This run uses the ASAP7 PDK with modified .lib files. The gates' delay, capacitance and power values were changed, so the results differ from those of the original ASAP7. The other PDK files (.lef, .gds, wire RC) are unchanged.

<file path="src/rtl/exe_unit_w2.sv">
// Handshaked execution unit: single-cycle ALU ops plus iterative SHL/MUL,
// result and status held in DONE until the consumer takes them.
module exe_unit_w2 #(
   parameter int M = 8,
   parameter int N = 3
) (
   input  logic         i_clk,
   input  logic         i_rst,
   input  logic         i_valid,
   output logic         o_ready,
   input  logic [N-1:0] i_oper,
   input  logic [M-1:0] i_argA,
   input  logic [M-1:0] i_argB,
   output logic         o_valid,
   input  logic         i_ready,
   output logic [M-1:0] o_result,
   output logic [3:0]   o_status
);

   localparam int SW = $clog2(M);
   localparam int CW = $clog2(M + 1);

   localparam logic [1:0] ST_IDLE = 2'd0;
   localparam logic [1:0] ST_BUSY = 2'd1;
   localparam logic [1:0] ST_DONE = 2'd2;

   localparam logic [N-1:0] OP_ADD = N'(0);
   localparam logic [N-1:0] OP_SUB = N'(1);
   localparam logic [N-1:0] OP_AND = N'(2);
   localparam logic [N-1:0] OP_OR  = N'(3);
   localparam logic [N-1:0] OP_XOR = N'(4);
   localparam logic [N-1:0] OP_SHL = N'(5);
   localparam logic [N-1:0] OP_MUL = N'(6);

   logic [1:0]     state_q, state_d;
   logic [N-1:0]   op_q, op_d;
   logic [2*M-1:0] work_q, work_d;   // shifted operand (SHL) or multiplicand (MUL)
   logic [M-1:0]   mplr_q, mplr_d;
   logic [2*M-1:0] acc_q, acc_d;
   logic [CW-1:0]  cnt_q, cnt_d;
   logic           sovf_q, sovf_d;
   logic [M-1:0]   result_q, result_d;
   logic [3:0]     status_q, status_d;

   logic [M-1:0]   sum, diff, sc_res, fin_res;
   logic [SW-1:0]  shamt;
   logic           sc_ovf, sc_ill, sc_multi, fin_ovf;
   logic [2*M-1:0] acc_nx;

   always_comb begin
      state_d  = state_q;
      op_d     = op_q;
      work_d   = work_q;
      mplr_d   = mplr_q;
      acc_d    = acc_q;
      cnt_d    = cnt_q;
      sovf_d   = sovf_q;
      result_d = result_q;
      status_d = status_q;
      sc_res   = '0;
      sc_ovf   = 1'b0;
      sc_ill   = 1'b0;
      sc_multi = 1'b0;
      fin_res  = '0;
      fin_ovf  = 1'b0;
      acc_nx   = acc_q;
      sum      = i_argA + i_argB;
      diff     = i_argA - i_argB;
      shamt    = i_argB[SW-1:0];

      case (state_q)
         ST_IDLE: begin
            if (i_valid) begin
               op_d = i_oper;
               case (i_oper)
                  OP_ADD: begin
                     sc_res = sum;
                     sc_ovf = (i_argA[M-1] == i_argB[M-1]) && (sum[M-1] != i_argA[M-1]);
                  end
                  OP_SUB: begin
                     sc_res = diff;
                     sc_ovf = (i_argA[M-1] != i_argB[M-1]) && (diff[M-1] != i_argA[M-1]);
                  end
                  OP_AND: sc_res = i_argA & i_argB;
                  OP_OR:  sc_res = i_argA | i_argB;
                  OP_XOR: sc_res = i_argA ^ i_argB;
                  OP_SHL: begin
                     if (shamt == '0) begin
                        sc_res = i_argA;
                     end else begin
                        sc_multi = 1'b1;
                        work_d   = {{M{1'b0}}, i_argA};
                        cnt_d    = CW'(shamt);
                        sovf_d   = 1'b0;
                     end
                  end
                  OP_MUL: begin
                     sc_multi = 1'b1;
                     work_d   = {{M{1'b0}}, i_argA};
                     mplr_d   = i_argB;
                     acc_d    = '0;
                     cnt_d    = CW'(M);
                     sovf_d   = 1'b0;
                  end
                  default: sc_ill = 1'b1;
               endcase

               if (sc_multi) begin
                  state_d = ST_BUSY;
               end else begin
                  state_d  = ST_DONE;
                  result_d = sc_res;
                  status_d = {sc_ill, sc_ovf, sc_res[M-1], sc_res == '0};
               end
            end
         end

         ST_BUSY: begin
            cnt_d = cnt_q - CW'(1);
            if (op_q == OP_SHL) begin
               // Bit M-1 leaves the result on this step; remember any lost 1.
               work_d  = work_q << 1;
               sovf_d  = sovf_q | work_q[M-1];
               fin_res = work_d[M-1:0];
               fin_ovf = sovf_d;
            end else begin
               acc_nx  = mplr_q[0] ? (acc_q + work_q) : acc_q;
               acc_d   = acc_nx;
               work_d  = work_q << 1;
               mplr_d  = mplr_q >> 1;
               fin_res = acc_nx[M-1:0];
               fin_ovf = |acc_nx[2*M-1:M];
            end
            if (cnt_q == CW'(1)) begin
               state_d  = ST_DONE;
               result_d = fin_res;
               status_d = {1'b0, fin_ovf, fin_res[M-1], fin_res == '0};
            end
         end

         ST_DONE: begin
            if (i_ready) state_d = ST_IDLE;
         end

         default: state_d = ST_IDLE;
      endcase
   end

   always_ff @(posedge i_clk) begin
      if (i_rst) begin
         state_q  <= ST_IDLE;
         op_q     <= '0;
         work_q   <= '0;
         mplr_q   <= '0;
         acc_q    <= '0;
         cnt_q    <= '0;
         sovf_q   <= 1'b0;
         result_q <= '0;
         status_q <= '0;
      end else begin
         state_q  <= state_d;
         op_q     <= op_d;
         work_q   <= work_d;
         mplr_q   <= mplr_d;
         acc_q    <= acc_d;
         cnt_q    <= cnt_d;
         sovf_q   <= sovf_d;
         result_q <= result_d;
         status_q <= status_d;
      end
   end

   assign o_ready  = (state_q == ST_IDLE);
   assign o_valid  = (state_q == ST_DONE);
   assign o_result = result_q;
   assign o_status = status_q;

endmodule
</file>
<file path="config.mk">
export PLATFORM = asap7
export DESIGN_NAME = exe_unit_w2
export DESIGN_NICKNAME = d
export VERILOG_FILES = /design/src/rtl/exe_unit_w2.sv
export SDC_FILE = /design/constraint.sdc
export NUM_CORES = 1
export LEC_CHECK = 0
export ABC_AREA = 1
export BC_NLDM_LIB_FILES = /design/modified/asap7sc7p5t_AO_RVT_FF_nldm_211120.lib /design/modified/asap7sc7p5t_INVBUF_RVT_FF_nldm_220122.lib /design/modified/asap7sc7p5t_OA_RVT_FF_nldm_211120.lib /design/modified/asap7sc7p5t_SIMPLE_RVT_FF_nldm_211120.lib /design/modified/asap7sc7p5t_SEQ_RVT_FF_nldm_220123.lib
export BUFFER_PORTS_ARGS = -buffer_cell BUFx2_ASAP7_75t_R
export CAP_MARGIN = 20
export CORE_AREA = 1.2 1.2 13.9 11.6
export CORNER = BC
export CTS_CLUSTER_DIAMETER = 40
export DETAILED_ROUTE_END_ITERATION = 10
export DIE_AREA = 0 0 15.1 12.8
export PLACE_DENSITY = 0.86
export SYNTH_ARGS = -nofsm -noshare
export SYNTH_HDL_FRONTEND = slang
export SYNTH_SLANG_ARGS = --single-unit
export TNS_END_PERCENT = 5
</file>
<file path="constraint.sdc">
# times in ps, capacitances in fF
create_clock -name i_clk -period 420 [get_ports i_clk]
set_input_delay 84 -clock i_clk [delete_from_list [all_inputs] [get_ports i_clk]]
set_output_delay 84 -clock i_clk [all_outputs]
set_load 2 [all_outputs]
</file>
<file path="asap7_excerpts/config.mk">
# Excerpt of asap7/config.mk
# A value set with ?= is a default, which the design's own settings replace.
export DONT_USE_CELLS          = *x1p*_ASAP7* *xp*_ASAP7*
export DONT_USE_CELLS          += SDF* ICG*
export IO_PLACER_H             ?= M4
export IO_PLACER_V             ?= M5
export MIN_ROUTING_LAYER       ?= M2
export MIN_CLK_ROUTING_LAYER   ?= M4
export MAX_ROUTING_LAYER       ?= M7
</file>
<file path="asap7_excerpts/tech.lef">
# Excerpt of asap7/lef/asap7_tech_1x_201209.lef
LAYER M2
  TYPE ROUTING ;
  DIRECTION HORIZONTAL ;
  WIDTH 0.018 ;
  PITCH 0.045 0.036 ;
END M2
LAYER M3
  TYPE ROUTING ;
  DIRECTION VERTICAL ;
  PITCH 0.036 ;
  WIDTH 0.018 ;
END M3
LAYER M4
  TYPE ROUTING ;
  DIRECTION HORIZONTAL ;
  PITCH 0.048 ;
  WIDTH 0.024 ;
END M4
LAYER M5
  TYPE ROUTING ;
  DIRECTION VERTICAL ;
  PITCH 0.048 ;
  WIDTH 0.024 ;
END M5
LAYER M6
  TYPE ROUTING ;
  DIRECTION HORIZONTAL ;
  PITCH 0.064 ;
  WIDTH 0.032 ;
END M6
LAYER M7
  TYPE ROUTING ;
  DIRECTION VERTICAL ;
  PITCH 0.064 ;
  WIDTH 0.032 ;
  TYPE ROUTING ;
  DIRECTION VERTICAL ;
END M7
# Excerpt of asap7/lef/asap7sc7p5t_28_R_1x_220121a.lef
SITE asap7sc7p5t
  CLASS CORE ;
  SIZE 0.054 BY 0.270 ;
END asap7sc7p5t
</file>
<file path="asap7_excerpts/setRC.tcl">
# Excerpt of asap7/setRC.tcl
# kohm/um and fF/um, for estimates until the routed wires are extracted.
set_layer_rc -layer M2 -resistance 4.62311E-02 -capacitance 1.84542E-01
set_layer_rc -layer M3 -resistance 3.63251E-02 -capacitance 1.53955E-01
set_layer_rc -layer M4 -resistance 2.03083E-02 -capacitance 1.89434E-01
set_layer_rc -layer M5 -resistance 1.93005E-02 -capacitance 1.71593E-01
set_layer_rc -layer M6 -resistance 1.18619E-02 -capacitance 1.76146E-01
set_layer_rc -layer M7 -resistance 1.25311E-02 -capacitance 1.47030E-01
set_wire_rc -signal -resistance 3.23151E-02 -capacitance 1.73323E-01
set_wire_rc -clock -resistance 5.13971E-02 -capacitance 1.44549E-01
</file>
<file path="asap7_excerpts/modified/cells.lib">
/* Modified .lib (not the original ASAP7 values) */
/* Excerpt of the modified library that the flow read. It holds, for a selection of cell families,
   the type with the most instances after synthesis of run 1. It also covers part of the worst setup
   path after synthesis of run 1. Delay tables are given for some arcs of that path, cut to the rows
   and columns near its slews and loads. Where several tables fit an arc's edges, the slowest sets
   its delay; tables that set no delay on this path are left out. Further tables are examples, with
   their first few index points only. Units and nominal conditions, the same in each file, are given
   once. Other cells, attributes and tables are omitted. */
/* /design/modified/asap7sc7p5t_AO_RVT_FF_nldm_211120.lib (modified) */
library (asap7sc7p5t_AO_RVT_FF_nldm_211120) {
  delay_model : table_lookup;
  capacitive_load_unit (1,ff);
  leakage_power_unit : "1pW";
  time_unit : "1ps";
  voltage_unit : "1V";
  input_threshold_pct_fall : 50;
  input_threshold_pct_rise : 50;
  nom_voltage : 0.77;
  output_threshold_pct_fall : 50;
  output_threshold_pct_rise : 50;
  slew_lower_threshold_pct_fall : 10;
  slew_lower_threshold_pct_rise : 10;
  slew_upper_threshold_pct_fall : 90;
  slew_upper_threshold_pct_rise : 90;
  lu_table_template (delay_template_7x7_x1) {
    variable_1 : input_net_transition;
    variable_2 : total_output_net_capacitance;
  }
  cell (AO21x1_ASAP7_75t_R) {
    area : 0.08748;
    leakage_power () {
      value : 45.9285;
    }
    pin (Y) {
      direction : output;
      function : "(A1 * A2) + (B)";
    }
    pin (A1) {
      direction : input;
      capacitance : 0.427806;
    }
    pin (A2) {
      direction : input;
      capacitance : 0.437579;
    }
    pin (B) {
      direction : input;
      capacitance : 0.437779;
    }
  }
  cell (AOI21x1_ASAP7_75t_R) {
    area : 0.11664;
    pin (Y) {
      direction : output;
      function : "(!A1 * !B) + (!A2 * !B)";
      timing () {
        related_pin : "A2";
        timing_sense : negative_unate;
        timing_type : combinational;
        cell_rise (delay_template_7x7_x1) {
          index_1 ("5, 10, 20");
          index_2 ("0.36, 0.72");
          values ( \
            "5.16285, 5.90924", \
            "6.05713, 6.84486", \
            "7.32805, 8.25591" \
          );
        }
      }
    }
    pin (A1) {
      direction : input;
      capacitance : 0.855455;
    }
    pin (A2) {
      direction : input;
      capacitance : 0.751941;
    }
    pin (B) {
      direction : input;
      capacitance : 0.856718;
    }
  }
}
/* /design/modified/asap7sc7p5t_INVBUF_RVT_FF_nldm_220122.lib (modified) */
library (asap7sc7p5t_INVBUF_RVT_FF_nldm_211120) {
  lu_table_template (delay_template_7x7_x1) {
    variable_1 : input_net_transition;
    variable_2 : total_output_net_capacitance;
  }
  cell (BUFx2_ASAP7_75t_R) {
    area : 0.0729;
    leakage_power () {
      value : 65.2339;
    }
    pin (Y) {
      direction : output;
      function : "A";
    }
    pin (A) {
      direction : input;
      capacitance : 0.577042;
    }
  }
  cell (BUFx6f_ASAP7_75t_R) {
    area : 0.1458;
    pin (Y) {
      direction : output;
      function : "A";
      timing () {
        related_pin : "A";
        timing_sense : positive_unate;
        timing_type : combinational;
        cell_fall (delay_template_7x7_x1) {
          index_1 ("5, 10, 20");
          index_2 ("5.76, 11.52, 23.04");
          values ( \
            "12.2296, 14.751, 19.224", \
            "13.7854, 16.3254, 20.7893", \
            "16.6379, 19.1314, 23.5928" \
          );
        }
      }
    }
    pin (A) {
      direction : input;
      capacitance : 1.33316;
    }
  }
  cell (INVx1_ASAP7_75t_R) {
    area : 0.04374;
    leakage_power () {
      value : 15.6558;
    }
    pin (Y) {
      direction : output;
      function : "!A";
      timing () {
        related_pin : "A";
        timing_sense : negative_unate;
        timing_type : combinational;
        cell_rise (delay_template_7x7_x1) {
          index_1 ("10, 20");
          index_2 ("0.72, 1.44, 2.88");
          values ( \
            "4.89367, 6.49158, 9.31527", \
            "6.42789, 8.5504, 11.895" \
          );
        }
      }
    }
    pin (A) {
      direction : input;
      capacitance : 0.663205;
    }
  }
}
/* /design/modified/asap7sc7p5t_OA_RVT_FF_nldm_211120.lib (modified) */
library (asap7sc7p5t_OA_RVT_FF_nldm_211120) {
  lu_table_template (delay_template_7x7_x1) {
    variable_1 : input_net_transition;
    variable_2 : total_output_net_capacitance;
  }
  cell (OAI21x1_ASAP7_75t_R) {
    area : 0.11664;
    leakage_power () {
      value : 36.6298;
    }
    pin (Y) {
      direction : output;
      function : "(!A1 * !A2) + (!B)";
      timing () {
        related_pin : "A2";
        timing_sense : negative_unate;
        timing_type : combinational;
        cell_rise (delay_template_7x7_x1) {
          index_1 ("5, 10");
          index_2 ("0.72, 1.44, 2.88");
          values ( \
            "5.86932, 7.31531, 10.1595", \
            "6.77364, 8.24015, 11.0969" \
          );
        }
      }
    }
    pin (A1) {
      direction : input;
      capacitance : 0.991368;
    }
    pin (A2) {
      direction : input;
      capacitance : 0.863136;
    }
    pin (B) {
      direction : input;
      capacitance : 1.10311;
    }
  }
}
/* /design/modified/asap7sc7p5t_SIMPLE_RVT_FF_nldm_211120.lib (modified) */
library (asap7sc7p5t_SIMPLE_RVT_FF_nldm_250407) {
  lu_table_template (delay_template_7x7) {
    variable_1 : input_net_transition;
    variable_2 : total_output_net_capacitance;
  }
  power_lut_template (power_template_7x7) {
    variable_1 : input_transition_time;
    variable_2 : total_output_net_capacitance;
  }
  cell (AND2x2_ASAP7_75t_R) {
    area : 0.08748;
    cell_leakage_power : 57.5754;
    leakage_power () {
      value : 57.5754;
    }
    pin (Y) {
      direction : output;
      function : "(A * B)";
      timing () {
        related_pin : "A";
        timing_sense : positive_unate;
        timing_type : combinational;
        cell_rise (delay_template_7x7) {
          index_1 ("5, 10, 20");
          index_2 ("1.44, 2.88, 5.76");
          values ( \
            "10.2619, 12.019, 15.0501", \
            "10.9468, 12.7023, 15.7294", \
            "12.1692, 13.934, 16.97" \
          );
        }
      }
    }
    pin (A) {
      direction : input;
      capacitance : 0.51463;
    }
    pin (B) {
      direction : input;
      capacitance : 0.52508;
    }
  }
  cell (FAx1_ASAP7_75t_R) {
    area : 0.20412;
    cell_leakage_power : 90.1666;
    leakage_power () {
      value : 90.1666;
    }
    pin (CON) {
      direction : output;
      function : "(!A * !B) + (!A * !CI) + (!B * !CI)";
    }
    pin (SN) {
      direction : output;
      function : "(A * B * !CI) + (A * !B * CI) + (!A * B * CI) + (!A * !B * !CI)";
      timing () {
        related_pin : "CON";
        timing_sense : negative_unate;
        timing_type : combinational_rise;
        when : "(!A * !B * CI)";
        cell_rise (delay_template_7x7) {
          index_1 ("10, 20");
          index_2 ("0.72, 1.44");
          values ( \
            "7.78467, 10.0317", \
            "10.001, 12.597" \
          );
        }
      }
    }
    pin (A) {
      direction : input;
      capacitance : 1.71636;
    }
    pin (B) {
      direction : input;
      capacitance : 1.88326;
    }
    pin (CI) {
      direction : input;
      capacitance : 1.38708;
    }
  }
  cell (NAND2x1_ASAP7_75t_R) {
    area : 0.08748;
    cell_leakage_power : 51.8462;
    leakage_power () {
      value : 51.8462;
    }
    pin (Y) {
      direction : output;
      function : "(!A) + (!B)";
      internal_power () {
        related_pin : "B";
        rise_power (power_template_7x7) {
          index_1 ("5, 10");
          index_2 ("0.72, 1.44, 2.88");
          values ( \
            "0.33151, 0.362447, 0.390755", \
            "0.302356, 0.329198, 0.360419" \
          );
        }
      }
    }
    pin (A) {
      direction : input;
      capacitance : 0.895553;
    }
    pin (B) {
      direction : input;
      capacitance : 0.896856;
    }
  }
  cell (NAND3x1_ASAP7_75t_R) {
    area : 0.16038;
    pin (Y) {
      direction : output;
      function : "(!A) + (!B) + (!C)";
      timing () {
        related_pin : "A";
        timing_sense : negative_unate;
        timing_type : combinational;
        cell_fall (delay_template_7x7) {
          index_1 ("10, 20");
          index_2 ("0.72, 1.44");
          values ( \
            "5.26574, 6.6916", \
            "6.31234, 8.16496" \
          );
        }
      }
    }
    pin (A) {
      direction : input;
      capacitance : 1.17916;
    }
    pin (B) {
      direction : input;
      capacitance : 1.14703;
    }
    pin (C) {
      direction : input;
      capacitance : 1.10673;
    }
  }
  cell (NOR2x1_ASAP7_75t_R) {
    area : 0.08748;
    cell_leakage_power : 24.7714;
    leakage_power () {
      value : 24.7714;
    }
    pin (Y) {
      direction : output;
      function : "(!A * !B)";
      timing () {
        related_pin : "A";
        timing_sense : negative_unate;
        timing_type : combinational;
        cell_rise (delay_template_7x7) {
          index_1 ("5, 10");
          index_2 ("1.44, 2.88");
          values ( \
            "8.24906, 11.7628", \
            "9.46542, 12.9967" \
          );
        }
      }
      internal_power () {
        related_pin : "B";
        rise_power (power_template_7x7) {
          index_1 ("5, 10, 20");
          index_2 ("0.72, 1.44");
          values ( \
            "0.611916, 0.626057", \
            "0.596193, 0.607921", \
            "0.593415, 0.599365" \
          );
        }
      }
    }
    pin (A) {
      direction : input;
      capacitance : 0.806186;
    }
    pin (B) {
      direction : input;
      capacitance : 0.817101;
    }
  }
  cell (OR2x2_ASAP7_75t_R) {
    area : 0.08748;
    cell_leakage_power : 48.0596;
    leakage_power () {
      value : 48.0596;
    }
    pin (Y) {
      direction : output;
      function : "(A) + (B)";
      timing () {
        related_pin : "A";
        timing_sense : positive_unate;
        timing_type : combinational;
        cell_rise (delay_template_7x7) {
          index_1 ("5, 10");
          index_2 ("1.44, 2.88, 5.76");
          values ( \
            "9.14157, 10.649, 13.3063", \
            "10.1404, 11.6439, 14.3062" \
          );
        }
      }
    }
    pin (A) {
      direction : input;
      capacitance : 0.556895;
    }
    pin (B) {
      direction : input;
      capacitance : 0.554881;
    }
  }
  cell (XOR2x1_ASAP7_75t_R) {
    area : 0.17496;
    pin (Y) {
      direction : output;
      function : "(A * !B) + (!A * B)";
      timing () {
        related_pin : "A";
        timing_sense : positive_unate;
        timing_type : combinational;
        when : "!B";
        cell_fall (delay_template_7x7) {
          index_1 ("5, 10, 20");
          index_2 ("1.44, 2.88, 5.76");
          values ( \
            "12.6429, 14.3565, 17.2569", \
            "13.45, 15.17, 18.0761", \
            "15.0486, 16.7671, 19.6821" \
          );
        }
      }
    }
    pin (A) {
      direction : input;
      capacitance : 1.24133;
    }
    pin (B) {
      direction : input;
      capacitance : 1.23875;
    }
  }
  cell (XOR2x2_ASAP7_75t_R) {
    area : 0.16038;
    cell_leakage_power : 97.7864;
    leakage_power () {
      value : 97.7864;
    }
    pin (Y) {
      direction : output;
      function : "(A * !B) + (!A * B)";
    }
    pin (A) {
      direction : input;
      capacitance : 0.726953;
    }
    pin (B) {
      direction : input;
      capacitance : 0.78967;
    }
  }
}
/* /design/modified/asap7sc7p5t_SEQ_RVT_FF_nldm_220123.lib (modified) */
library (asap7sc7p5t_SEQ_RVT_FF_nldm_220123) {
  lu_table_template (delay_template_7x7) {
    variable_1 : input_net_transition;
    variable_2 : total_output_net_capacitance;
  }
  power_lut_template (passive_power_template_7x1) {
    variable_1 : input_transition_time;
  }
  cell (DFFHQNx1_ASAP7_75t_R) {
    area : 0.2916;
    leakage_power () {
      value : 102.475;
    }
    pin (QN) {
      direction : output;
      function : "IQN";
      timing () {
        related_pin : "CLK";
        timing_sense : non_unate;
        timing_type : rising_edge;
        cell_rise (delay_template_7x7) {
          index_1 ("5, 10");
          index_2 ("0.72, 1.44, 2.88");
          values ( \
            "20.2529, 22.2517, 25.5197", \
            "21.1967, 23.1716, 26.4433" \
          );
        }
      }
    }
    pin (CLK) {
      direction : input;
      capacitance : 0.344527;
      internal_power () {
        when : "(!D * !QN)";
        fall_power (passive_power_template_7x1) {
          index_1 ("5, 10");
          values ( \
            "0.854027, 0.847134" \
          );
        }
      }
    }
    pin (D) {
      direction : input;
      capacitance : 0.410091;
    }
    ff (IQN,IQNN) {
      clocked_on : "CLK";
      next_state : "!D";
    }
  }
}
</file>
Results with the modified .lib:
# Yosys cells after proc, flatten, opt, wreduce, memory -nomap -nowiden
# Cells that the tools add are included.
word_totals:
  reg_bits: 62
  output_inout_bits: 14
  elab_cells: 104
op_classes:
  addsub: 4
  n_eq_ne: 23
  mux: 48
  bitwise: 4
  reduce_logical: 16
op_table:
  columns: ["op", "n"]
  rows:
  - ["16-bit two-way mux", 6]
  - ["16-bit one-hot mux with 2 select lines", 3]
  - ["8-bit two-way mux", 11]
  - ["8-bit one-hot mux with 6 select lines", 1]
  - ["8-bit one-hot mux with 2 select lines", 2]
  - ["4-bit one-hot mux with 2 select lines", 3]
  - ["4-bit two-way mux", 5]
  - ["16-bit adder", 1]
  - ["8-bit logical NOT", 2]
  - ["3-bit equality test, second input constant", 4]
  - ["4-bit AND reduction", 3]
  - ["2-bit != test, second input constant", 5]
  - ["8-bit adder", 1]
  - ["8-bit bitwise AND", 1]
  - ["1-bit two-way mux", 8]
  - ["2-bit two-way mux", 4]
  - ["8-bit OR", 1]
  - ["1-bit one-hot mux with 2 select lines", 4]
  - ["8-bit OR reduction", 1]
  - ["8-bit subtractor", 1]
  - ["8-bit bitwise XOR", 1]
  - ["7-bit OR reduction", 1]
  - ["3-bit by 2-bit equality test with 1-bit output, second input constant", 2]
  - ["3-bit logical NOT", 2]
  - ["18 further kinds", 22]

# Depth between registers and ports, before layout
# Gate-level depths: netlist of run 1.
depth:
  ltp_word: 9
  ltp_mapped: 16
  ltp_nobuf: 16

# Worst setup path after synthesis of run 1
# OpenSTA, ideal clock, no wires.
synth_path:
  kind: "input to register"
  startpoint: "in i_argA[1]"
  endpoint: "reg status_q[0] (netlist: o_status[0])"
  setup_ps: 9.0
  t_arrival_ps: 223.1
  path_slack_ps: 187.9
  path_stages: 16
  path_buffers: 1
  path_cell_list: "BUFx6f -> XOR2x1 -> OAI21x1 -> AOI21x1 -> INVx1 -> FAx1 -> NOR2x1 -> NOR2x1 -> OAI21x1 -> NOR2x1 -> NAND2x1 -> NOR2x1 -> NAND3x1 -> NOR2x1 -> NAND2x1 -> AOI21x1"
synth_via:
  elab_chain_cells: 8
  word_cells_on_any_way: 13
synth_rtl:
  columns: ["element", "line_no", "rtl"]
  rows:
  - ["start: declaration", "12", "input logic [M-1:0] i_argA,"]
  - ["8-bit subtractor (tied with other cells)", "68", "diff = i_argA - i_argB;"]
  - ["8-bit one-hot mux with 6 select lines *", "75", "case (i_oper)"]
  - ["8-bit two-way mux *", "73", "if (i_valid) begin"]
  - ["8-bit two-way mux *", "71", "case (state_q)"]
  - ["8-bit logical NOT *", "113", "status_d = {sc_ill, sc_ovf, sc_res[M-1], sc_res == '0};"]
  - ["4-bit two-way mux *", "108", "if (sc_multi) begin"]
  - ["4-bit two-way mux *", "73", null]
  - ["4-bit one-hot mux with 2 select lines *", "71", null]
  - ["end signal: assignment", "169", "status_q <= status_d;"]
  - ["end: declaration", "43", "logic [3:0] status_q, status_d;"]
# Mark *: on every way between the ends. The rest lies on a longest branch, timed or not. The select of a mux whose other input is x is not followed.
# A chain may end at the register's enable or synchronous reset.

# Worst setup path after layout of run 1
layout_path:
  startpoint: "reg state_q[1]"
  endpoint: "reg acc_q[8]"
layout_via:
  elab_chain_cells: 3
  word_cells_on_any_way: 8
layout_rtl:
  columns: ["element", "line_no", "rtl"]
  rows:
  - ["start: declaration", "35", "logic [1:0] state_q, state_d;"]
  - ["start signal: assignment", "161", "state_q <= state_d;"]
  - ["2-bit by 1-bit equality test with 1-bit output or 2-bit logical NOT (tied branches)", "71", null]
  - ["2-bit != test (no line) (tied with other cells)", null, null]
  - ["4-bit AND reduction (no line)", null, null]
  - ["end signal: assignment", "155", "acc_q <= '0;"]
  - ["end signal: assignment", "165", "acc_q <= acc_d;"]
  - ["end: declaration", "39", "logic [2*M-1:0] acc_q, acc_d;"]
# Several ways; a longest one is shown, not always the timed one.

# Cells and area after synthesis of run 1, for the excerpt's cell types
synth_cells_by_type:
  columns: ["cell", "n", "area_um2"]
  rows:
  - ["INVx1", 101, 4.418]
  - ["NAND2x1", 97, 8.486]
  - ["NOR2x1", 74, 6.474]
  - ["DFFHQNx1", 61, 17.788]
  - ["AND2x2", 59, 5.161]
  - ["AO21x1", 56, 4.899]
  - ["AOI21x1", 49, 5.715]
  - ["OAI21x1", 49, 5.715]
  - ["XOR2x2", 33, 5.293]
  - ["BUFx2", 32, 2.333]
  - ["NAND3x1", 5, 0.802]
  - ["FAx1", 4, 0.816]
  - ["XOR2x1", 4, 0.700]
  - ["OR2x2", 4, 0.350]
  - ["BUFx6f", 3, 0.437]
  - ["types not in the excerpt (25)", 131, 14.726]
  - ["total", 762, 84.112]

# Cell delays on the worst setup path before layout of run 1
# OpenSTA, ideal clock, no wires.
synth_launch:
  kind: "input to register"
  port_arrival_ps: 84.0
synth_arcs:
  columns: ["cell", "pins", "edge_in_out", "in_slew_ps", "fanout", "load_cap_fF", "cell_delay_ps"]
  rows:
  - ["BUFx6f", "A->Y", "fall->fall", 0.0, 7, 6.48, 11.0]
  - ["XOR2x1", "A->Y", "fall->fall", 8.2, 2, 1.53, 13.3]
  - ["OAI21x1", "A2->Y", "fall->rise", 8.6, 3, 2.36, 9.8]
  - ["AOI21x1", "A2->Y", "rise->fall", 15.5, 2, 1.53, 7.4]
  - ["INVx1", "A->Y", "fall->rise", 10.1, 1, 1.39, 6.4]
  - ["FAx1", "CI->CON", "rise->fall", 8.2, 2, 1.31, 11.2]
  - ["FAx1", "CON->SN", "fall->rise", 18.0, 1, 0.78, 9.8]
  - ["NOR2x1", "A->Y", "rise->fall", 20.3, 1, 0.82, 10.5]
  - ["NOR2x1", "B->Y", "fall->rise", 11.0, 1, 1.10, 8.2]
  - ["OAI21x1", "B->Y", "rise->fall", 10.5, 1, 0.81, 6.2]
  - ["NOR2x1", "A->Y", "fall->rise", 7.5, 2, 1.76, 9.6]
  - ["NAND2x1", "A->Y", "rise->fall", 13.1, 1, 0.82, 5.7]
  - ["NOR2x1", "B->Y", "fall->rise", 6.8, 1, 1.18, 7.3]
  - ["NAND3x1", "A->Y", "rise->fall", 10.1, 1, 0.82, 5.5]
  - ["NOR2x1", "B->Y", "fall->rise", 8.2, 1, 0.90, 6.9]
  - ["NAND2x1", "B->Y", "rise->fall", 8.9, 1, 0.75, 4.9]
  - ["AOI21x1", "A2->Y", "fall->rise", 5.9, 1, 0.41, 5.4]
synth_path_end:
  t_arrival_ps: 223.1
  required_time_ps: 411.0
  path_slack_ps: 187.9

Results with the modified .lib:
==> results_dict.tcl, run 1 <==
set metrics [dict create \
    outcome "completed" \
    wl_m3_um 765 \
    cts_buffers 9 \
    place_congestion 0.594 \
    wl_m4_um 238 \
    reg2reg_from "state_q[1]$_SDFFE_PP0P_" \
    via_per_inst 7.34 \
    start_kind "flip-flop" \
    ir_worst_vdd_mv 3.12 \
    worst_ep_required_time_ps 460 \
    rrSetupSlack_ps 166 \
    wirelength_um 1670 \
    end_kind "flip-flop" \
    cts.sinks 61 \
    drv_cap 0 \
    power.leakage_uw 0.0343 \
    period_needed_ps 254 \
    io_pins 37 \
    synth_nets 789 \
    ys_warn_count 1 \
    drtAntennaViolNets 0 \
    rsz0062_at_grt "no" \
    grt_pass1_vias 5787 \
    final_max_slew_viol_count 0 \
    syn_inst 762 \
    syn_area_per_cell_um2 0.110 \
    worstSetupPathType "reg -> reg" \
    p_int_uw 548 \
    seqPwrFrac 0.411 \
    wl_m2_um 640 \
    portBuffers 36 \
    min_path_cells 1 \
    die_w_um 15.1 \
    ff2ff_path_depth 9 \
    slew_headroom 0.541 \
    initial_utilization 0.666 \
    coreArea_um2 126 \
    dieArea_um2 193 \
    num_antenna_cells 0 \
    syn-cell-area_um2 84.1 \
    synth_top_flop_cell "DFFHQNx1" \
    htree_levels 3 \
    placementRows 37 \
    worstMarginPinSlew_ps 147 \
    first_pass_iters 4 \
    clock-root-buffer "BUFx4" \
    holdBufCountCts 0 \
    overflow 0 \
    tns_ps 0 \
    worstHoldPathType "reg -> reg" \
    period_share 0.605 \
    combPwrFrac 0.325 \
    whs_endpoint "o_result[2]$_SDFFE_PP0P_" \
    postCtsSetupRepairBufs 0 \
    pwr_density_cell_nw_per_um2 8510 \
    worstPathArrival_ps 294 \
    power_uw 740 \
    fp.dieH_um 12.8 \
    finClkSkew_ps 3.46 \
    setup_viol 0 \
    remaining_drc_errors 0 \
    area_growth_pct 3.40 \
    cts_tree "done" \
    drive_above_1_share 0.290 \
    p_sw_uw 192 \
    first_iter_violations 120 \
    routedWlPerCell_um 1.98 \
    finalHoldViolCount 0 \
    ys_seq_area_frac 0.211 \
    ctsResizeCount 0 \
    dp_hpwl_um 1320 \
    clk_pin_slew_ps 13 \
    fmax_mhz 3940 \
    ys_seq_elements 61 \
    vias 6210 \
    p_sw_frac 0.260 \
    worstHoldStart "o_result[2]$_SDFFE_PP0P_" \
    nets 794 \
    grt_pass1_wl_um 2740 \
    grt_use_total 0.108 \
    synthArstFlopShare 0 \
    ys_types 40 \
    grt_max_degree 46 \
    clkPwrFrac 0.263 \
    insertion_delay_ps 43 \
    reg2reg_to "acc_q[8]$_SDFFE_PP0P_" \
    worstPathMaxFanout 42 \
    clk_path_buf_depth 2 \
]
## per-layer routing
metal	GRT usage	share of wire	up-vias
M4	0.0330	0.14	38
M7	0	0	-
M3	0.203	0.46	421
M2	0.272	0.38	3294
M1	-	-	2453
M5	0.0199	0.017	4
M6	0	0	0
## cell usage in the layout (no fill, tap or decap), types with 5 or more instances in the layout
cell      instances
AND2x2           59
AND3x1           16
AO21x1           56
AO32x1           11
AOI21x1          49
BUFx2            38
BUFx4             9
DFFHQNx1         61
INVx1           101
INVx2             7
INVx3             5
NAND2x1          97
NAND3x1           5
NOR2x1           74
OA211x2          14
OA21x2           34
OAI21x1          49
OAI22x1           5
XNOR2x2           7
XOR2x2           33
## through the flow
stage	worst slack, ps	hold slack (ps)	cells	util	cell area, um2
after floorplan	188	23.6	762	-	84.1
after global placement	173	24.7	830	0.677	85.5
after detailed placement	169	25.2	830	0.677	85.5
after CTS	172	25.9	846	0.689	87.0
after global routing	158	26.9	846	0.689	87.0
final	166	26.2	846	0.689	87.0
## state kept, by name, summed over array words and instances (netlist names)
register,flops
acc_q,16
work_q,16
mplr_q,8
o_result,7
cnt_q,4
o_status,4
op_q,3
state_q,2
sovf_q,1
## Yosys cell counts, types with 2 or more instances
library cell,n,area share
OR2x2,4,0.0042
XOR2x1,4,0.0083
MAJx2,3,0.0047
AOI21x1,49,0.068
NAND2x1,97,0.10
AND3x1,16,0.017
NAND2x2,3,0.0052
OR3x1,2,0.0021
NOR2x2,2,0.0035
NAND3x1,5,0.0095
OR4x1,3,0.0036
OAI22x1,5,0.0087
INVx2,7,0.0049
BUFx6f,3,0.0052
XOR2x2,33,0.063
INVx3,2,0.0017
BUFx2,32,0.028
NOR2x1,74,0.077
AO21x1,56,0.058
OA22x2,2,0.0035
OAI21x1,49,0.068
OA21x2,34,0.041
AO32x1,11,0.015
DFFHQNx1,61,0.21
AOI211x1,2,0.0042
FAx1,4,0.0097
AOI22x1,4,0.0069
AND2x2,59,0.061
XNOR2x2,7,0.013
OA211x2,14,0.019
BUFx3,6,0.0062
INVx1,101,0.053
## cell type report
class                   count  area [um2]
fillers                   695        39.3
flip-flops and latches     61        17.8
inverters                 110        4.97
clock inverters             4       0.306
multi-input cells         549        57.9
clock buffers              12        1.18
well taps                  74        2.16
repair buffers             36        2.62
## cells by family after synthesis
logic type / synth area share
and+or+nand+nor: 0.289
AOI/OAI and AO/OA: 0.299
buffers and inverters: 0.0997
DFF: 0.211
xor gates and xnor gates: 0.0867
adders and majority gates: 0.0144
## critical path, cell delays in order, from the launching register on
cell and delay [ps]:
DFFHQNx1 39, NAND2x2 45, INVx3 21, NAND2x2 14, NAND2x1 5, AO21x1 42
INVx1 33, NOR2x1 11, AO21x1 13, AND2x2 9
## power by group through the flow
stage               sequential [uW]  clock (uW)  combinational (uW)
detailed placement              313           0                 239
CTS                             304         194                 240
global placement                312           0                 236
global route                    306         201                 251
floorplan                       307           0                 223
finish                          304         195                 241
## worst max-delay path by stage
stage | from | end
finish | state_q[1]$_SDFFE_PP0P_ | acc_q[8]$_SDFFE_PP0P_
global route | state_q[1]$_SDFFE_PP0P_ | acc_q[8]$_SDFFE_PP0P_
CTS | state_q[1]$_SDFFE_PP0P_ | acc_q[8]$_SDFFE_PP0P_
detailed placement | i_argA[1] | o_status[0]$_SDFFE_PP0P_
global placement | i_argA[1] | o_status[0]$_SDFFE_PP0P_
floorplan | i_argA[1] | o_status[0]$_SDFFE_PP0P_
Power figures use the tool's default switching activity.
==> run 2, diff against run 1 <==
CORE_AREA = 1.2 1.2 15.1 12.5   (was 1.2 1.2 13.9 11.6)
DIE_AREA = 0 0 16.3 13.7   (was 0 0 15.1 12.8)
PLACE_DENSITY = 0.77   (was 0.86)
clock period = 230 ps   (was 420 ps; I/O delays follow)
Results with the modified .lib:
==> run 2 against run 1 <==
Cell area is 1.2% higher. Global-route usage shrank 1.5 points. Clock power is 100% higher. Worst setup slack got worse by 120 ps. Sequential power increased by 82%. Routed wire length rose by 1.7%. Hold slack got worse by 0.38 ps. Core utilization down 11 points. Via count up 0.71%. Critical path depth unchanged. Cell count increased by 1.8%. First-iteration DRC count shrank 26%. Largest cell class unchanged.
==> results_dict.tcl, run 2 (synthesis gave the netlist of run 1 again) <==
set metrics [dict create \
    outcome "completed" \
    wirelength_um 1700 \
    clkPwrFrac 0.281 \
    portBuffers 36 \
    worstMarginPinSlew_ps 80.0 \
    clk_pin_slew_ps 14 \
    power.leakage_uw 0.0350 \
    ir_worst_vdd_mv 5.41 \
    multi_input_area_um2 57.9 \
    nets 801 \
    placementRows 41 \
    tns_ps 0 \
    grt_pass1_vias 5801 \
    seqPwrFrac 0.397 \
    num_antenna_cells 0 \
    remaining_drc_errors 0 \
    end_kind "flip-flop" \
    final_max_slew_viol_count 0 \
    grt_max_degree 40 \
    first_pass_iters 4 \
    p_sw_frac 0.255 \
    layout_common_cells "INVx1, NAND2x1, NOR2x1" \
    dieArea_um2 223 \
    worstHoldPathType "reg -> reg" \
    die_w_um 16.3 \
    insertion_delay_ps 43 \
    cts.sinks 61 \
    postCtsSetupRepairBufs 0 \
    p_sw_uw 356 \
    rsz0062_at_grt "no" \
    routedWlPerCell_um 1.98 \
    via_per_inst 7.26 \
    fp.dieH_um 13.7 \
    fill_cells 802 \
    slew_headroom 0.750 \
    drive_above_1_share 0.297 \
    register_area_um2 17.8 \
    pwr_density_cell_nw_per_um2 15900 \
    finalHoldViolCount 0 \
    worstPathMaxFanout 16 \
    drv_cap 0 \
    wl_m2_um 690 \
    clk_path_buf_depth 2 \
    worstPathArrival_ps 220 \
    worstSetupPathType "reg -> reg" \
    fmax_mhz 5510 \
    dp_hpwl_um 1390 \
    grt_use_total 0.0932 \
    grt_pass1_wl_um 2740 \
    io_pins 37 \
    final_util 0.575 \
    place_congestion 0.609 \
    period_share 0.789 \
    cts_tree "done" \
    area_growth_pct 4.65 \
    holdBufCountCts 0 \
    first_iter_violations 89 \
    p_int_uw 1040 \
    finClkSkew_ps 3.37 \
    ctsResizeCount 0 \
    initial_utilization 0.550 \
    vias 6254 \
    power_uw 1400 \
    start_kind "flip-flop" \
    worst_ep_required_time_ps 269 \
    period_needed_ps 181 \
    overflow 0 \
    wl_m4_um 195 \
    setup_viol 0 \
    drtAntennaViolNets 0 \
    top_regs "acc_q: 16 flops, work_q: 16 flops, mplr_q: 8 flops" \
    wl_m3_um 780 \
    final_common_cell "INVx1" \
    cts_buffers 9 \
    coreArea_um2 153 \
    combPwrFrac 0.322 \
    htree_levels 3 \
    clock-root-buffer "BUFx4" \
]
[run 2: cell count changes in the layout (fill, tap and decap cells not counted)]
cell    previous run  this run
BUFx12             0         1
BUFx2             38        36
BUFx3              0         7
BUFx4f             1         0
BUFx6f             0         1
INVx4              1         2
[run 2: path summary, 6_finish.rpt]
check / from / end / slack [ps] / depth (start not counted)
max: state_q[1]$_SDFFE_PP0P_ / mplr_q[0]$_SDFFE_PP0P_ / 49 / 9
min: o_result[2]$_SDFFE_PP0P_ / o_result[2]$_SDFFE_PP0P_ / 26 / 1
min reg2reg: o_result[2]$_SDFFE_PP0P_ / o_result[2]$_SDFFE_PP0P_ / 26 / 1
max reg2reg: state_q[1]$_SDFFE_PP0P_ / mplr_q[0]$_SDFFE_PP0P_ / 49 / 9
[run 2: critical path: stages, from the launching register on]
cell and delay (ps):
DFFHQNx1 39, NAND2x2 18, INVx3 11, NAND2x2 13, NAND2x1 5, AO21x1 23
BUFx3 22, AO32x1 18, AO21x1 12, AND2x2 9
[run 2: area by class of cell]
class,instances,area share
multi-input cells,549,0.658
flip-flops and latches,61,0.202
inverters,110,0.0565
repair buffers,43,0.0374
well taps,82,0.0272
clock buffers,11,0.0141
clock inverters,5,0.00447
[run 2: power groups by stage]
stage / Combinational, uW / Clock, uW / Sequential, uW
global route: 469 / 405 / 556
finish: 450 / 393 / 554
detailed placement: 449 / 0 / 569
floorplan: 406 / 0 / 561
CTS: 450 / 393 / 554
global placement: 443 / 0 / 568
[run 2: layer usage]
| metal | global-route usage | part of all wire | up-vias |
|---|---|---|---|
| M1 | - | - | 2464 |
| M2 | 0.236 | 0.41 | 3341 |
| M3 | 0.172 | 0.46 | 399 |
| M4 | 0.0284 | 0.11 | 48 |
| M5 | 0.0180 | 0.019 | 2 |
| M6 | 0 | 0.0012 | 0 |
| M7 | 0 | 0 | - |
[run 2: metrics by stage]
step	worst slack (ps)	hold WS [ps]	std cells	area, um2
2_1_floorplan	35.9	23.6	762	84.1
4_1_cts	50.8	25.7	861	88.0
5_1_grt	42.0	25.5	861	88.0
3_5_place_dp	17.9	25.5	845	86.4
6_report	48.6	25.8	861	88.0
3_3_place_gp	20.6	24.8	845	86.4
==> run 3, diff against run 2 <==
clock period = 160 ps   (was 230 ps; I/O delays follow)
Results with the modified .lib:
==> run 3 against run 2 <==
Sequential power increased by 42%. Hold slack got worse by 12 ps. Via count increased by 4.9%. First-iteration DRC count decreased by 2.2%. Worst setup slack got worse by 47 ps. Total power increased by 50%. Routed wire length increased by 7.1%. Cell area increased by 6.3%. Core utilization increased by 3.6 points. Critical path type unchanged. Critical path depth unchanged.
==> results_dict.tcl, run 3 (synthesis gave the netlist of run 1 again) <==
set metrics [dict create \
    final_max_slew_viol_count 0 \
    portBuffers 36 \
    nets 863 \
    finClkSkew_ps 2.88 \
    grt_use_total 0.0995 \
    holdBufCountCts 0 \
    setup_viol 0 \
    placementRows 41 \
    worstMarginPinSlew_ps 70.3 \
    insertion_delay_ps 42 \
    overflow 0 \
    dieArea_um2 223 \
    clk_path_buf_depth 2 \
    clock-root-buffer "BUFx4" \
    num_antenna_cells 0 \
    cts_tree "done" \
    cts.sinks 61 \
    fp.dieH_um 13.7 \
    pre_cts_slack_ps -34.6 \
    worstHoldPathType "in -> reg" \
    period_needed_ps 158 \
    register_area_um2 17.8 \
    area_growth_pct 11.3 \
    io_pins 37 \
    die_w_um 16.3 \
    via_per_inst 7.11 \
    dp_hpwl_um 1490 \
    top_regs "acc_q: 16 flops, work_q: 16 flops, mplr_q: 8 flops" \
    clk_pin_slew_ps 14 \
    worstPathArrival_ps 196 \
    final_cells 923 \
    drtAntennaViolNets 0 \
    first_pass_iters 3 \
    layout_common_cells "INVx1, NAND2x1, NOR2x1" \
    first_iter_violations 87 \
    cp_cell_sequence "NAND2x2 -> INVx3 -> NAND2x2 -> NAND2x1 -> AO21x1 -> BUFx3 -> AND2x2 -> AO21x1 -> AND2x2" \
    rrSetupSlack_ps 2 \
    coreArea_um2 153 \
    cts_buffers 9 \
    htree_levels 3 \
    worstPathMaxFanout 14 \
    drv_cap 0 \
    cpPeakStageDelay_ps 32 \
    grt_pass1_wl_um 2920 \
    power.leakage_uw 0.0393 \
    tns_ps 0 \
    fill_cells 841 \
    outcome "completed" \
    vias 6563 \
    final_common_cell "INVx1" \
    rsz0062_at_grt "yes" \
    critical_path.slowest_cell "DFFHQNx1" \
    place_congestion 0.630 \
    ctsResizeCount 0 \
    routedWlPerCell_um 1.98 \
    ir_worst_vdd_mv 7.39 \
    slew_headroom 0.780 \
    holdWs_ps 14.0 \
    wl_m3_um 858 \
    multi_input_area_um2 57.9 \
    wirelength_um 1820 \
    place_inst 907 \
    start_kind "flip-flop" \
    finalHoldViolCount 0 \
    pwr_density_cell_nw_per_um2 22400 \
    grt_pass1_vias 6150 \
    initial_utilization 0.550 \
    period_share 0.990 \
    worst_ep_required_time_ps 198 \
    wl_m4_um 220 \
    grt_max_degree 46 \
    worstSetupPathType "reg -> reg" \
    setup_ws_ps 1.62 \
    remaining_drc_errors 0 \
    fmax_mhz 6310 \
    end_kind "flip-flop" \
    postCtsSetupRepairBufs 0 \
    drive_above_1_share 0.348 \
    wl_m2_um 709 \
]
## run 3: cell types whose count changed in the layout (fill, tap and decap cells not counted), sizes merged
cell | previous run | this run
BUF | 54 | 117
INV | 115 | 114
## run 3: per-stage QoR
stage	total power (uW)	utilization	area [um2]
finish	2100	0.612	93.6
global route	2150	0.612	93.6
floorplan	1390	-	84.1
global placement	1580	0.602	92.1
CTS	2100	0.612	93.6
detailed placement	1590	0.602	92.1
## run 3: area by class of cell
cell class | count | share of cell area
Multi-Input combinational cell | 549 | 0.619
Sequential cell | 61 | 0.190
Timing Repair Buffer | 105 | 0.0963
Inverter | 110 | 0.0531
Tap cell | 82 | 0.0255
Clock buffer | 12 | 0.0129
Clock inverter | 4 | 0.00312
## run 3: routing by layer
metal	part of all wire	vias up	global-route usage
M4	0.12	39	0.0255
M5	0.019	0	0.0174
M1	-	2589	-
M2	0.39	3548	0.250
M7	0	-	0
M3	0.47	387	0.191
M6	0	0	0
## run 3: path summary, 6_finish.rpt
| path | cells after the start | startpoint | endpoint |
|---|---|---|---|
| setup / recovery | 9 | state_q[1]$_SDFFE_PP0P_ | acc_q[4]$_SDFFE_PP0P_ |
| hold reg to reg | 1 | o_result[2]$_SDFFE_PP0P_ | o_result[2]$_SDFFE_PP0P_ |
| hold / removal | 4 | i_ready | state_q[1]$_SDFFE_PP0P_ |
| setup reg to reg | 9 | state_q[1]$_SDFFE_PP0P_ | acc_q[4]$_SDFFE_PP0P_ |
## run 3: report_power, final
| part | switching [uW] | total (uW) | leakage [uW] | internal (uW) |
|---|---|---|---|---|
| Combinational | 302 | 784 | 0.0317 | 482 |
| Sequential | 33.4 | 788 | 0.00679 | 755 |
| Clock | 187 | 523 | 0.000771 | 336 |
| Total | 522 | 2100 | 0.0393 | 1570 |
## run 3: critical path: cells and delay by family, from the launching register on
kind,cells,cell delay (ps)
AO/OA/AOI/OAI,2,29
flip-flops,1,32
buffers and inverters,2,30
AND/OR/NAND/NOR,5,55
